<file path="src/rtl/demux_sel_sequencer.sv">
// demux_sel_sequencer: upstream driver for a 1x4 demultiplexer.
// It accepts one bit per valid/ready handshake and drives the demux f/sel
// inputs for HOLD_CYCLES cycles, then an idle gap of GAP_CYCLES cycles.
// The destination is either addressed per transfer or chosen round-robin.
// Saturating per-channel counters record the completed deliveries.
module demux_sel_sequencer #(
    parameter int HOLD_CYCLES = 4,
    parameter int GAP_CYCLES  = 1,
    parameter int CNT_W       = 8
) (
    input  logic             clk,
    input  logic             rst,
    input  logic             in_valid,
    output logic             in_ready,
    input  logic             in_data,
    input  logic [1:0]       in_dest,
    input  logic             rr_mode,
    input  logic             clr_cnt,
    output logic             f,
    output logic [1:0]       sel,
    output logic             busy,
    output logic             done,
    output logic [CNT_W-1:0] cnt_a,
    output logic [CNT_W-1:0] cnt_b,
    output logic [CNT_W-1:0] cnt_c,
    output logic [CNT_W-1:0] cnt_d
);

    localparam int HW = (HOLD_CYCLES > 1) ? $clog2(HOLD_CYCLES) : 1;
    localparam int GW = (GAP_CYCLES > 1) ? $clog2(GAP_CYCLES) : 1;
    localparam logic [HW-1:0] HOLD_LAST = HW'(HOLD_CYCLES - 1);
    localparam logic [GW-1:0] GAP_LAST  = GW'((GAP_CYCLES > 0) ? (GAP_CYCLES - 1) : 0);

    typedef enum logic [1:0] {
        S_IDLE  = 2'd0,
        S_DRIVE = 2'd1,
        S_GAP   = 2'd2
    } state_t;

    state_t           state_q;
    logic [HW-1:0]    hold_q;
    logic [GW-1:0]    gap_q;
    logic [1:0]       rr_ptr_q;
    logic             f_q;
    logic [1:0]       sel_q;
    logic             busy_q;
    logic             done_q;
    logic             ready_q;
    logic [CNT_W-1:0] cnt_q [4];
    logic             drive_end_s;

    // Saturating increment: the counter sticks at all-ones instead of wrapping.
    function automatic logic [CNT_W-1:0] sat_inc(input logic [CNT_W-1:0] v);
        if (v == {CNT_W{1'b1}}) begin
            return v;
        end else begin
            return v + CNT_W'(1);
        end
    endfunction

    // The final DRIVE cycle is the one whose hold count has run down to zero.
    assign drive_end_s = (state_q == S_DRIVE) && (hold_q == HW'(0));

    // Transfer sequencer: IDLE/DRIVE/GAP with registered f, sel, busy, done, ready.
    always_ff @(posedge clk or posedge rst) begin
        if (rst) begin
            state_q  <= S_IDLE;
            hold_q   <= HW'(0);
            gap_q    <= GW'(0);
            rr_ptr_q <= 2'd0;
            f_q      <= 1'b0;
            sel_q    <= 2'd0;
            busy_q   <= 1'b0;
            done_q   <= 1'b0;
            ready_q  <= 1'b0;
        end else begin
            case (state_q)
                S_IDLE: begin
                    if (in_valid && ready_q) begin
                        // Destination and mode are sampled only here.
                        f_q     <= in_data;
                        sel_q   <= rr_mode ? rr_ptr_q : in_dest;
                        hold_q  <= HOLD_LAST;
                        done_q  <= (HOLD_CYCLES == 1);
                        busy_q  <= 1'b1;
                        ready_q <= 1'b0;
                        state_q <= S_DRIVE;
                        if (rr_mode) begin
                            rr_ptr_q <= rr_ptr_q + 2'd1;
                        end else begin
                            rr_ptr_q <= rr_ptr_q;
                        end
                    end else begin
                        ready_q <= 1'b1;
                    end
                end
                S_DRIVE: begin
                    if (hold_q == HW'(0)) begin
                        // sel keeps its value so the demux never glitches to another channel.
                        f_q    <= 1'b0;
                        done_q <= 1'b0;
                        if (GAP_CYCLES == 0) begin
                            busy_q  <= 1'b0;
                            ready_q <= 1'b1;
                            state_q <= S_IDLE;
                        end else begin
                            gap_q   <= GAP_LAST;
                            state_q <= S_GAP;
                        end
                    end else begin
                        hold_q <= hold_q - HW'(1);
                        done_q <= (hold_q == HW'(1));
                    end
                end
                S_GAP: begin
                    if (gap_q == GW'(0)) begin
                        busy_q  <= 1'b0;
                        ready_q <= 1'b1;
                        state_q <= S_IDLE;
                    end else begin
                        gap_q <= gap_q - GW'(1);
                    end
                end
                default: begin
                    state_q <= S_IDLE;
                    f_q     <= 1'b0;
                    busy_q  <= 1'b0;
                    done_q  <= 1'b0;
                    ready_q <= 1'b0;
                end
            endcase
        end
    end

    // Delivery counters: clear has priority over the completion increment.
    always_ff @(posedge clk or posedge rst) begin
        if (rst) begin
            for (int i = 0; i < 4; i++) begin
                cnt_q[i] <= '0;
            end
        end else if (clr_cnt) begin
            for (int i = 0; i < 4; i++) begin
                cnt_q[i] <= '0;
            end
        end else if (drive_end_s) begin
            cnt_q[sel_q] <= sat_inc(cnt_q[sel_q]);
        end else begin
            for (int i = 0; i < 4; i++) begin
                cnt_q[i] <= cnt_q[i];
            end
        end
    end

    assign in_ready = ready_q;
    assign f        = f_q;
    assign sel      = sel_q;
    assign busy     = busy_q;
    assign done     = done_q;
    assign cnt_a    = cnt_q[0];
    assign cnt_b    = cnt_q[1];
    assign cnt_c    = cnt_q[2];
    assign cnt_d    = cnt_q[3];

endmodule
</file>
<file path="config.mk">
export PLATFORM = ihp-sg13g2
export DESIGN_NAME = demux_sel_sequencer
export DESIGN_NICKNAME = d
export VERILOG_FILES = /design/src/rtl/demux_sel_sequencer.sv
export SDC_FILE = /design/constraint.sdc
export NUM_CORES = 1
export LEC_CHECK = 0
export BUFFER_PORTS_ARGS = -buffer_cell sg13g2_buf_4
export CAP_MARGIN = 20
export CORE_AREA = 24 24 127 130
export DETAILED_ROUTE_END_ITERATION = 8
export DIE_AREA = 0 0 151 154
export PLACE_DENSITY = 0.64
export SYNTH_ARGS = -nofsm -noshare
export SYNTH_HDL_FRONTEND = slang
export SYNTH_SLANG_ARGS = --single-unit
</file>
<file path="constraint.sdc">
create_clock -name clk -period 1.39 [get_ports clk]
set_input_delay 0.278 -clock clk [delete_from_list [all_inputs] [get_ports clk]]
set_output_delay 0.278 -clock clk [all_outputs]
set_load 0.01 [all_outputs]
</file>
<file path="ihp-sg13g2_excerpts/config.mk">
# Excerpt of ihp-sg13g2/config.mk
# A value set with ?= is a default, which the design's own settings replace.
export DONT_USE_CELLS += \
sg13g2_lgcp_1 \
sg13g2_sighold \
sg13g2_slgcp_1 \
sg13g2_dfrbp_2
export MIN_ROUTING_LAYER    ?= Metal2
export MAX_ROUTING_LAYER    ?= Metal5
</file>
<file path="ihp-sg13g2_excerpts/tech.lef">
# Excerpt of ihp-sg13g2/lef/sg13g2_tech.lef
LAYER Metal1
  TYPE ROUTING ;
  DIRECTION HORIZONTAL ;
  PITCH 0.42 ;
  WIDTH 0.16 ;
END Metal1
LAYER Metal2
  TYPE ROUTING ;
  DIRECTION VERTICAL ;
  PITCH 0.48 ;
  WIDTH 0.20 ;
END Metal2
LAYER Metal3
  TYPE ROUTING ;
  DIRECTION HORIZONTAL ;
  PITCH 0.42 ;
  WIDTH 0.20 ;
END Metal3
LAYER Metal4
  TYPE ROUTING ;
  DIRECTION VERTICAL ;
  PITCH 0.48 ;
  WIDTH 0.20 ;
END Metal4
LAYER Metal5
  TYPE ROUTING ;
  DIRECTION HORIZONTAL ;
  PITCH 0.42 ;
  WIDTH 0.20 ;
END Metal5
# Excerpt of ihp-sg13g2/lef/sg13g2_stdcell.lef
SITE CoreSite
  CLASS CORE ;
  SIZE 0.48 BY 3.78 ;
END CoreSite
</file>
<file path="ihp-sg13g2_excerpts/setRC.tcl">
# Excerpt of ihp-sg13g2/setRC.tcl
# Resistance in kohm and capacitance in pF, per um of wire. Final timing uses extracted values instead.
set_layer_rc -layer Metal2 -resistance 2.53519E-03 -capacitance 1.69121E-04
set_layer_rc -layer Metal3 -resistance 1.54329E-03 -capacitance 1.82832E-04
set_layer_rc -layer Metal4 -resistance 6.31424E-04 -capacitance 1.66454E-04
set_layer_rc -layer Metal5 -resistance 6.84051E-04 -capacitance 8.57431E-05
set_wire_rc -signal -resistance 2.07259E-03 -capacitance 1.73072E-04
set_wire_rc -clock -resistance 2.48603E-03 -capacitance 1.44812E-04
</file>
<file path="ihp-sg13g2_excerpts/cells.lib">
/* Parts of the Liberty data used for synthesis and timing (excerpt, values as in the source). It
   holds, for a selection of cell families, the type with the most total area after synthesis of run
   1. Some cells of the worst setup path after layout of run 1 are included. Some of that path's
   arcs have their delay table, with only the index points near the path's slews and loads. Of an
   arc's conditions, only those that set its delay on the path are kept. Everything else is left
   out. */
/* ihp-sg13g2/lib/sg13g2_stdcell_typ_1p20V_25C.lib */
library (sg13g2_stdcell_typ_1p20V_25C) {
  delay_model : table_lookup;
  capacitive_load_unit (1,pf);
  leakage_power_unit : "1pW";
  time_unit : "1ns";
  voltage_unit : "1V";
  nom_temperature : 25;
  nom_voltage : 1.2;
  operating_conditions (sg13g2_stdcell_typ_1p20V_25C) {
    process : 1;
    temperature : 25;
    voltage : 1.2;
  }
  lu_table_template (TIMING_DELAY_7x7ds1) {
    variable_1 : input_net_transition;
    variable_2 : total_output_net_capacitance;
  }
  cell (sg13g2_a21oi_1) {
    area : 9.072;
    pin (Y) {
      direction : "output";
      function : "!((A1*A2)+B1)";
      timing () {
        related_pin : "A1";
        timing_sense : negative_unate;
        timing_type : combinational;
        cell_fall (TIMING_DELAY_7x7ds1) {
          index_1 ("0.3294, 0.6408, 1.263");
          index_2 ("0.039, 0.0648");
          values ( \
            "0.351187, 0.467424", \
            "0.459309, 0.598676", \
            "0.615471, 0.796653" \
          );
        }
      }
    }
    pin (A1) {
      direction : "input";
      capacitance : 0.00301392;
    }
    pin (A2) {
      direction : "input";
      capacitance : 0.00304949;
    }
    pin (B1) {
      direction : "input";
      capacitance : 0.00287829;
    }
  }
  cell (sg13g2_buf_1) {
    area : 7.2576;
    pin (X) {
      direction : "output";
      function : "A";
      timing () {
        related_pin : "A";
        timing_sense : positive_unate;
        timing_type : combinational;
        cell_fall (TIMING_DELAY_7x7ds1) {
          index_1 ("0.0186, 0.0966");
          index_2 ("0.001, 0.0234, 0.039, 0.0648");
          values ( \
            "0.0526983, 0.107891, 0.142774, 0.200168", \
            "0.0854813, 0.142136, 0.177085, 0.234525" \
          );
        }
      }
    }
    pin (A) {
      direction : "input";
      capacitance : 0.00226339;
    }
  }
  cell (sg13g2_dfrbpq_1) {
    area : 48.9888;
    cell_leakage_power : 510.516;
    pin (Q) {
      direction : "output";
      function : "IQ";
      timing () {
        related_pin : "CLK";
        timing_sense : non_unate;
        timing_type : rising_edge;
        cell_fall (TIMING_DELAY_7x7ds1) {
          index_1 ("0.0186, 0.0966");
          index_2 ("0.001, 0.0234, 0.039");
          values ( \
            "0.154285, 0.209118, 0.243731", \
            "0.191894, 0.246853, 0.281603" \
          );
        }
      }
    }
    pin (CLK) {
      direction : "input";
      capacitance : 0.00276968;
    }
    pin (D) {
      direction : "input";
      capacitance : 0.00141962;
    }
    pin (RESET_B) {
      direction : "input";
      capacitance : 0.00508666;
    }
    ff (IQ,IQN) {
      clear : "RESET_B'";
      clocked_on : "CLK";
      next_state : "D";
    }
  }
  cell (sg13g2_nand2_1) {
    area : 7.2576;
    cell_leakage_power : 81.2456;
    pin (Y) {
      direction : "output";
      function : "!(A*B)";
      timing () {
        related_pin : "B";
        timing_sense : negative_unate;
        timing_type : combinational;
        cell_rise (TIMING_DELAY_7x7ds1) {
          index_1 ("0.3294, 0.6408");
          index_2 ("0.001, 0.0234");
          values ( \
            "0.0840519, 0.222351", \
            "0.106256, 0.301444" \
          );
        }
      }
    }
    pin (A) {
      direction : "input";
      capacitance : 0.00288593;
    }
    pin (B) {
      direction : "input";
      capacitance : 0.00297812;
    }
  }
  cell (sg13g2_nor4_1) {
    area : 10.8864;
    pin (Y) {
      direction : "output";
      function : "!(A+B+C+D)";
      timing () {
        related_pin : "B";
        timing_sense : negative_unate;
        timing_type : combinational;
        cell_rise (TIMING_DELAY_7x7ds1) {
          index_1 ("0.0186, 0.0966, 0.174");
          index_2 ("0.001, 0.0234");
          values ( \
            "0.110973, 0.377816", \
            "0.136035, 0.404107", \
            "0.152795, 0.425111" \
          );
        }
      }
    }
    pin (A) {
      direction : "input";
      capacitance : 0.00298675;
    }
    pin (B) {
      direction : "input";
      capacitance : 0.003003;
    }
    pin (C) {
      direction : "input";
      capacitance : 0.00297233;
    }
    pin (D) {
      direction : "input";
      capacitance : 0.00283259;
    }
  }
  cell (sg13g2_o21ai_1) {
    area : 9.072;
    cell_leakage_power : 126.64;
    pin (Y) {
      direction : "output";
      function : "!((A1+A2)*B1)";
      timing () {
        related_pin : "B1";
        timing_sense : negative_unate;
        timing_type : combinational;
        when : "(!A1 * A2)";
        cell_fall (TIMING_DELAY_7x7ds1) {
          index_1 ("0.0186, 0.0966");
          index_2 ("0.001, 0.0234");
          values ( \
            "0.0305325, 0.125421", \
            "0.0513187, 0.164905" \
          );
        }
      }
    }
    pin (A1) {
      direction : "input";
      capacitance : 0.00337155;
    }
    pin (A2) {
      direction : "input";
      capacitance : 0.0033406;
    }
    pin (B1) {
      direction : "input";
      capacitance : 0.00320963;
    }
  }
}
</file>
======== The excerpt's cells in the synthesized netlist of run 1 ========
instances and area
  cell type                      number  total area (µm²)
  dfrbpq_1                       44      2155.5
  o21ai_1                        46      417.3
  nand2_1                        43      312.1
  a21oi_1                        11      99.8
  buf_1                          6       43.5
  nor4_1                         2       21.8
  types not in the excerpt (18)  60      885.4
  total                          212     3935.4

======== Slew, load and delay along the final worst setup path of run 1 ========
With extracted wires. A load is pins plus wire; the timer also models wire resistance, so a delay can differ from the table's value at that load.
launch
  path type ............................... flip-flop to flip-flop
  clock arrival at the launching flip-flop .. 0.2300 ns
arcs
  cell type  pins    edges       input wire delay (ns)  slew at the input (ns)  output load (pF)  cell delay (ns)  output arrival (ns)
  dfrbpq_1   CLK->Q  rise->fall  0.0000                 0.0462                  0.0099            0.1893           0.4194
  buf_1      A->X    fall->fall  0.0001                 0.0390                  0.0266            0.1238           0.5434
  nor4_1     B->Y    fall->rise  0.0003                 0.0886                  0.0174            0.3291           0.8727
  a21oi_1    A1->Y   rise->fall  0.0002                 0.3364                  0.0521            0.4126           1.2855
  nand2_1    B->Y    fall->rise  0.0007                 0.3450                  0.0060            0.1168           1.4029
  o21ai_1    B1->Y   rise->fall  0.0000                 0.0904                  0.0035            0.0622           1.4652
end of the path
  arrival time ............................ 1.4652 ns
  data required time ...................... 1.4947 ns
  setup slack ............................. 0.0296 ns

==> results.tsv, run 1 <==
metric	value	unit
status	finished, final reports clean	
cp-start-kind	register	
metal2_usage	0.128	
routedLengthmetal2	4540	microns
overflow	0	
layout.nets	297	
cts-buffers-inserted	9	
grt_pass1_vias	1798	
synthCells	212	
vias	1706	
drtPass1Iterations	4	
clkTransAtPathRegs	0.05	ns
clock.fmax	0.735	GHz
hold_ws	0.245	ns
grtUsageTotal	0.0507	
cts.path.max_buffers	2	
static-leakage-power	0.380	uW
hold_viol_final	0	
crit_fanout	8	
worstHoldPathType	input pin to register	
drtIter0Drc	98	
antenna_cells	0	
die-width	151	microns
skew	0.00537	ns
vdd_drop_max	0.00436	V
route.detailed.drc	0	
grt_setup_unrepaired	yes	
multiInputGateArea	0.00162	sq mm
routed_wl	8190	microns
final_util	0.465	
coreArea	0.0105	sq mm
synthTopCellsByArea	dfrbpq_1, o21ai_1, nand2_1	
seq_area	0.00216	sq mm
power.density	700	mW/mm^2
crit_start	sel[1]	
grt_max_degree	9	
start_util	0.375	
tightest_slew	0.460	ns
grtUsagemetal4	0	
cts_tree	built	
grt_use_metal3	0.0797	
synth_seq_cells	44	
antenna_left	0	
fin_crit	1.36	ns
yosysSeqAreaShare	0.548	
drive_above_1_share	0.230	
via_per_inst	5.86	
grt_pass1_wl	12800	microns
n_fill_cell	625	
htree_levels	3	
num_io_pins	46	
antenna_found_initial	0	
row_count	27	
wl_per_cell	28.2	microns
cp_data_arrival_time	1.47	ns
synth_ff_type	dfrbpq_1	
maxSlewViolCount	0	
wl_metal3	3580	microns
relSlewSlack	0.816	
root_buffer	buf_4	
yosys.area.top_type	dfrbpq_1	
taps	0	
endpoint_kind	register	
timing.rr.start	sel[1]	
fanout_violations	0	
netlist_area	0.00394	sq mm
dieArea	0.0233	sq mm
worstPathRequired	1.49	ns
cts.sinks	44	
placed_cells	273	
grt.busiest_layer	Metal2	
fin_cells	291	
route.metal4.wl	76	microns
synth.most_common_cell	o21ai_1	
holdCritStartpoint	rr_mode	
place_area	0.00468	sq mm
fin_setup_tns	0	ns
die_h	154	microns
clock_latency	0.23	ns
syn_to_final_growth	23.9	%
fin_area	0.00488	sq mm
synth_top_area_frac	0.548	
synth.avg_cell_area	18.6	sq um
synth_cell_type_count	24	
portBuffers	45	
fin_crit_sh	0.979	
gp_congestion	0.489	
r2r_setup_slack	0.03	ns
setup_viol	0	
dpl.hpwl	6390	microns
synth_common_cells	o21ai_1, dfrbpq_1, nand2_1	
worst-setup-path-type	register to register	
ys_warn_count	1	
drv_cap	0	
synth_nets	220	
path summary, 6_finish.rpt:
check / endpoint / cells past startpoint
max: cnt_b[7] / 5
min: rr_ptr_q[0] / 3
max reg2reg: cnt_b[7] / 5
min reg2reg: rr_ptr_q[1] / 1
max in group asynchronous: cnt_a[4] / 3
min in group asynchronous: cnt_d[6] / 2
where the power goes:
group	internal (uW)	total [uW]	switching, uW
sequential	1930	2020	84.3
clock	246	521	274
combinational	492	873	381
total	2670	3410	740
flip-flops by register name, summed over array words and instances (netlist names):
register  cells
cnt_a         8
cnt_b         8
cnt_c         8
cnt_d         8
hold_q        2
rr_ptr_q      2
sel           2
state_q       2
busy          1
done          1
f             1
in_ready      1
worst max-delay path, cell delays in order, from the launching register on:
cell      delay [ns]
dfrbpq_1        0.19
buf_1           0.12
nor4_1          0.33
a21oi_1         0.41
nand2_1         0.12
o21ai_1         0.06
layout make-up:
class	instances	area share
inverters	5	0.00558
repair buffers	75	0.188
multi-input cells	154	0.333
flip-flops and latches	44	0.442
clock buffers	9	0.0268
clock inverters	4	0.00447
metrics by stage:
stage	total power (uW)	setup WS (ns)
4_1_cts	3420	0.00561
3_3_place_gp	2900	0.0561
5_1_grt	3560	-0.0438
6_report	3410	0.0295
2_1_floorplan	2690	0.136
3_5_place_dp	2910	0.0220
logic make-up after synthesis:
family | Yosys count | synth area share
simple gates | 82 | 0.174
buf+inv | 14 | 0.0415
mux | 11 | 0.0913
flops | 44 | 0.548
compound gates | 58 | 0.135
xor+xnor | 3 | 0.0111
what timing repair did:
action | in CTS | in global routing
endpoints found under the hold margin | 0 | 0
pin swaps | 1 | 2
setup endpoints to repair | 1 | 20
setup buffers | 0 | 5
hold buffers | 0 | 0
gates resized for setup | 0 | 2
layer usage:
metal	part of all wire	up-vias
Metal2	0.55	754
Metal1	-	938
Metal3	0.44	14
Metal4	0.0093	0
Metal5	0	-
layout by cell type, fill, tap and decap left out, types with 2 or more instances in the layout:
cell type and n:
buf_1 23, or2_1 3, inv_1 9, nand2_1 42, o21ai_1 46, buf_4 55, mux4_1 8, buf_2 4
dfrbpq_1 44, a21oi_1 11, nor2_1 8, nand3_1 7, buf_8 2, and2_1 3, nor4_1 2, nand2b_1 4
nor2b_1 7, mux2_1 3, nand2_2 2, xnor2_1 3
Power figures use the tool's default switching activity.
==> run 2, diff against run 1 <==
- PLACE_DENSITY: 0.64 -> not set
- PLACE_DENSITY_LB_ADDON: not set -> 0.08
==> results.tsv, run 2 (synthesized netlist as in run 1, its figures left out) <==
metric	value	unit	change
status	finished, final reports clean		
wl_per_cell	29.6	microns	+5.1%
fin_setup_tns	0	ns	unchanged
overflow	0		unchanged
crit_top_cell	o21ai_1		
layout_commonest_cell	buf_4		
antenna_left	0		unchanged
die-width	151	microns	unchanged
drv_cap	0		unchanged
gp_congestion	0.508		+3.9%
start_util	0.375		unchanged
htree_levels	3		unchanged
grt_pass1_wl	13200	microns	+3.4%
crit_chain	buf_8 > mux4_1 > and4_2 > and2_2 > o21ai_1 > o21ai_1		
r2r_setup_slack	0.1	ns	+0.07 ns
fin_crit_sh	0.929		-0.0498
dpl.hpwl	6620	microns	+3.6%
cp-start-kind	register		
maxSlewViolCount	0		unchanged
cts_tree	built		
route.detailed.drc	0		unchanged
skew	0.00706	ns	+0.00169 ns
via_per_inst	6.15		+4.9%
cp_data_arrival_time	1.40	ns	-0.07 ns
static-leakage-power	0.375	uW	-1.2%
grt_pass1_vias	1866		+3.8%
worst-setup-path-type	register to register		
drtPass1Iterations	4		unchanged
drive_above_1_share	0.230		unchanged
antenna_found_initial	0		unchanged
tightest_slew	0.339	ns	-0.121 ns
worstPathRequired	1.50	ns	about the same
cts_setup_buffers	0		unchanged
num_io_pins	46		unchanged
crit_fanout	6		-2
ctsHoldBuffers	0		unchanged
final_cell_mix	buf_4, o21ai_1, dfrbpq_1		
worst_path_max_delay_cell	mux4_1		
worstHoldPathType	input pin to register		
clkTransAtPathRegs	0.04	ns	about the same
vdd_drop_max	0.00830	V	+90%
die_h	154	microns	unchanged
routed_wl	8610	microns	+5.1%
coreArea	0.0105	sq mm	unchanged
crit_buf_inv	1		unchanged
hold_viol_final	0		unchanged
grtUsageTotal	0.0539		+0.00316
layout.nets	297		unchanged
clock.fmax	0.774	GHz	+5.4%
row_count	27		unchanged
syn_to_final_growth	24.3	%	
relSlewSlack	0.865		+0.0484
root_buffer	buf_4		
fin_crit	1.29	ns	-0.0693 ns
vias	1790		+4.9%
grt_max_degree	9		unchanged
taps	0		unchanged
drtIter0Drc	83		-15%
setup_viol	0		unchanged
portBuffers	45		unchanged
fin_area	0.00489	sq mm	+0.37%
antenna_cells	0		unchanged
endpoint_kind	register		
cts.sinks	44		unchanged
grt_setup_unrepaired	yes		
fanout_violations	0		unchanged
clock_latency	0.24	ns	about the same
cts.path.max_buffers	2		unchanged
place_area	0.00474	sq mm	+1.3%
dieArea	0.0233	sq mm	unchanged
power.density	702	mW/mm^2	+0.38%
slowest_delay	0.26	ns	-0.15 ns
cts-buffers-inserted	9		unchanged
crit_family	simple AND/OR/NAND/NOR gates		
-- run 2: repair_timing --
item | CTS | global route
resized for setup | 0 | 1
hold endpoints to repair | 0 | 0
setup endpoints to repair | 0 | 5
-- run 2: tightest hold or removal path, stage by stage --
cell	delay, ns
buf_4	0.07
nand2_1	0.04
xnor2_1	0.05
-- run 2: layout make-up --
type | count | area, sq um
fill | 635 | 5590
sequential | 44 | 2160
multi-input combinational | 154 | 1620
timing repair buffer | 75 | 940
clock buffer | 9 | 131
inverter | 5 | 27.2
clock inverter | 4 | 21.8
-- run 2: power by group --
| group | switching [uW] | internal, uW | total (uW) |
|---|---|---|---|
| registers | 80.2 | 1930 | 2010 |
| clock network | 283 | 246 | 529 |
| logic | 389 | 506 | 895 |
| total | 752 | 2680 | 3440 |
-- run 2: through the flow --
stage | power, uW | instances | hold slack (ns) | setup slack [ns] | util
2_1_floorplan | 2690 | 212 | 0.260 | 0.136 | -
3_3_place_gp | 2940 | 278 | 0.274 | 0.102 | 0.452
3_5_place_dp | 2940 | 278 | 0.275 | 0.0831 | 0.452
4_1_cts | 3470 | 291 | 0.221 | 0.0539 | 0.467
5_1_grt | 3600 | 291 | 0.204 | -0.00655 | 0.467
6_report | 3440 | 291 | 0.232 | 0.0988 | 0.467
-- run 2: routing by layer --
layer	global-route usage	wire, microns	part of all wire
Metal5	0	0	0
Metal4	0	60	0.0070
Metal2	0.124	4220	0.49
Metal3	0.0941	4330	0.50
-- run 2: final timing paths --
path                             start           to  cells after the start
max                             sel[1]     cnt_a[5]                      6
max reg2reg                     sel[1]     cnt_a[5]                      6
min                            rr_mode  rr_ptr_q[0]                      3
max in group asynchronous          rst     cnt_a[2]                      4
min reg2reg                rr_ptr_q[1]  rr_ptr_q[1]                      1
min in group asynchronous          rst     cnt_a[1]                      2
==> run 3, diff against run 2 <==
- ABC_AREA: not set -> 1
- CORE_AREA: 24 24 127 130 -> 24 24 129 132
- CTS_BUF_LIST: not set -> sg13g2_buf_4 sg13g2_buf_8
- DIE_AREA: 0 0 151 154 -> 0 0 153 156
- clock period: 1.39 -> 1.2 ns (I/O delays scaled with it)
==> results.tsv, run 3 <==
metric	value	unit	change
total_power	3840	uW	+12%
synth_nets	278		+26%
grt_max_degree	9		unchanged
grt_pass1_vias	2193		+18%
fin_crit_sh	1.13		+0.199
gp_congestion	0.498		-1.9%
worstHoldPathType	input pin to register		
coreArea	0.0107	sq mm	+1.9%
row_count	27		unchanged
endpoint_kind	register		
portBuffers	45		unchanged
drtIter0Drc	129		+55%
topRoutingLayerUsed	Metal4		
worst-setup-path-type	register to register		
layout.nets	388		+31%
routedLengthmetal2	5010	microns	+19%
antenna_left	0		unchanged
crit_family	simple AND/OR/NAND/NOR gates		
antenna_cells	0		unchanged
synthCells	270		+27%
die_h	156	microns	+1.3%
crit_top_cell	nand3_1		
final_cell_mix	nand2_1, buf_4, dfrbpq_1		
static-leakage-power	0.356	uW	-5.3%
die-width	153	microns	+1.3%
hold_viol_final	0		unchanged
drv_cap	0		unchanged
crit_fanout	8		+2
worstPathRequired	1.32	ns	-0.18 ns
synth_cell_type_count	21		-13%
vdd_drop_max	0.0120	V	+45%
yosys.area.top_type	dfrbpq_1		
dpl.hpwl	7270	microns	+9.9%
relSlewSlack	0.920		+0.0551
crit_chain	buf_2 > nand3_1 > nand2_2 > nor2_2 > nor2_2 > nand3_1 > nor3_2 > buf_2 > nand3_1 > buf_4 > nand3_1 > nand2_1		
via_per_inst	5.32		-13%
crit_buf_inv	3		+2
grt_pass1_wl	14600	microns	+10%
synth.avg_cell_area	15.0	sq um	-19%
cts.path.max_buffers	2		unchanged
drive_above_1_share	0.335		+0.105
route.metal4.wl	81	microns	+35%
root_buffer	buf_4		
dieArea	0.0239	sq mm	+2.6%
slowest_delay	0.25	ns	about the same
wl_per_cell	24.5	microns	-17%
routed_wl	9430	microns	+9.5%
worst_path_max_delay_cell	dfrbpq_2		
vias	2050		+15%
clkTransAtPathRegs	0.05	ns	about the same
synth.most_common_cell	nand2_1		
setup_ws	-0.154	ns	-0.252 ns
power.density	708	mW/mm^2	+0.81%
synth_top_area_frac	0.532		-0.0154
cp-start-kind	register		
num_io_pins	46		unchanged
netlist_area	0.00405	sq mm	+2.9%
htree_levels	3		unchanged
cts-buffers-inserted	9		unchanged
setup_viol	32		+32
maxSlewViolCount	0		unchanged
route.detailed.drc	0		unchanged
failed_checks	setup timing		
yosysSeqAreaShare	0.532		-0.0154
cts.sinks	44		unchanged
cts_tree	built		
layout_commonest_cell	nand2_1		
antenna_found_initial	0		unchanged
cp_data_arrival_time	1.47	ns	+0.07 ns
start_util	0.379		+0.00382
tightest_slew	0.201	ns	-0.138 ns
synth_seq_cells	44		unchanged
synth_common_cells	nand2_1, dfrbpq_1, inv_1		
clock.fmax	0.739	GHz	-4.6%
overflow	0		unchanged
synthTopCellsByArea	dfrbpq_1, nand2_1, nand3_1		
status	complete, but fails checks		
grtUsageTotal	0.0556		+0.00168
clock_latency	0.23	ns	about the same
grt_setup_unrepaired	yes		
ys_warn_count	1		unchanged
wl_metal3	4340	microns	+0.12%
ctsHoldBuffers	0		unchanged
synth_ff_type	dfrbpq_1		
dp_slack	-0.157	ns	-0.240 ns
skew	0.00658	ns	-0.000474 ns
taps	0		unchanged
fin_crit	1.35	ns	+0.0624 ns
syn_to_final_growth	34.0	%	
fanout_violations	0		unchanged
drtPass1Iterations	4		unchanged
-- run 3: cell count changes in the layout (fill, tap and decap cells not counted), moves of 6 or more --
cell / before / now
nand2_2: 1 / 38
nand3_1: 7 / 17
nand2_1: 43 / 91
inv_1: 9 / 24
mux4_1: 8 / 0
a21oi_1: 11 / 5
nor2_2: 0 / 10
o21ai_1: 46 / 13
buf_1: 22 / 41
buf_2: 3 / 9
-- run 3: worst paths after layout --
check / start / end / slack (ns) / cells past startpoint
hold reg to reg: rr_ptr_q[0] / rr_ptr_q[0] / 0.28 / 1
setup / recovery: sel[0] / cnt_c[6] / -0.15 / 12
max in group asynchronous: rst / cnt_d[5] / 0.64 / 4
min in group asynchronous: rst / busy / 0.27 / 2
setup reg to reg: sel[0] / cnt_c[6] / -0.15 / 12
hold / removal: in_data / f / 0.18 / 3
-- run 3: through the flow --
stage / util / hold slack (ns) / setup TNS (ns) / cell area, sq um / cells
after floorplan: - / 0.256 / -8.19 / 4060 / 270
after global placement: 0.477 / 0.271 / -4.44 / 5090 / 366
after detailed placement: 0.477 / 0.271 / -3.90 / 5090 / 366
after CTS: 0.495 / 0.169 / -3.57 / 5290 / 384
after global routing: 0.508 / 0.164 / -7.02 / 5430 / 385
final: 0.508 / 0.182 / -4.21 / 5430 / 385
-- run 3: final cells by class --
| class | instances | area, sq um |
|---|---|---|
| flip-flops and latches | 44 | 2160 |
| repair buffers | 101 | 1160 |
| clock inverters | 7 | 38.1 |
| fillers | 659 | 5250 |
| multi-input cells | 201 | 1800 |
| clock buffers | 9 | 131 |
| inverters | 23 | 140 |
-- run 3: routing by layer --
| metal | global-route usage | up-vias |
|---|---|---|
| Metal5 | 0 | - |
| Metal4 | 0.000193 | 0 |
| Metal3 | 0.0911 | 18 |
| Metal2 | 0.136 | 916 |
| Metal1 | - | 1116 |
-- run 3: kinds of logic (layout without fill, tap and decap cells) --
| family | Yosys count | in the layout | synth area share |
|---|---|---|---|
| AND/OR/NAND/NOR | 171 | 171 | 0.335 |
| multiplexers | 1 | 1 | 0.00448 |
| AO/OA/AOI/OAI | 24 | 24 | 0.0560 |
| buffers and inverters | 25 | 140 | 0.0547 |
| flip-flops | 44 | 44 | 0.532 |
| XOR/XNOR | 5 | 5 | 0.0179 |
-- run 3: timing repair --
| action | in CTS | in global routing |
|---|---|---|
| setup buffers | 2 | 1 |
| gates resized for setup | 6 | 35 |
| endpoints found under the setup margin | 32 | 32 |
| pin swaps | 2 | 1 |
-- run 3: power breakdown --
group	internal [uW]	switching, uW
sequential	2250	114
combinational	369	462
clock	294	352
-- run 3: tightest hold or removal path: cells and delay by family --
kind | cells | cell delay, ns
buffers and inverters | 1 | 0.06
AO/OA/AOI/OAI | 1 | 0.05
AND/OR/NAND/NOR | 1 | 0.03
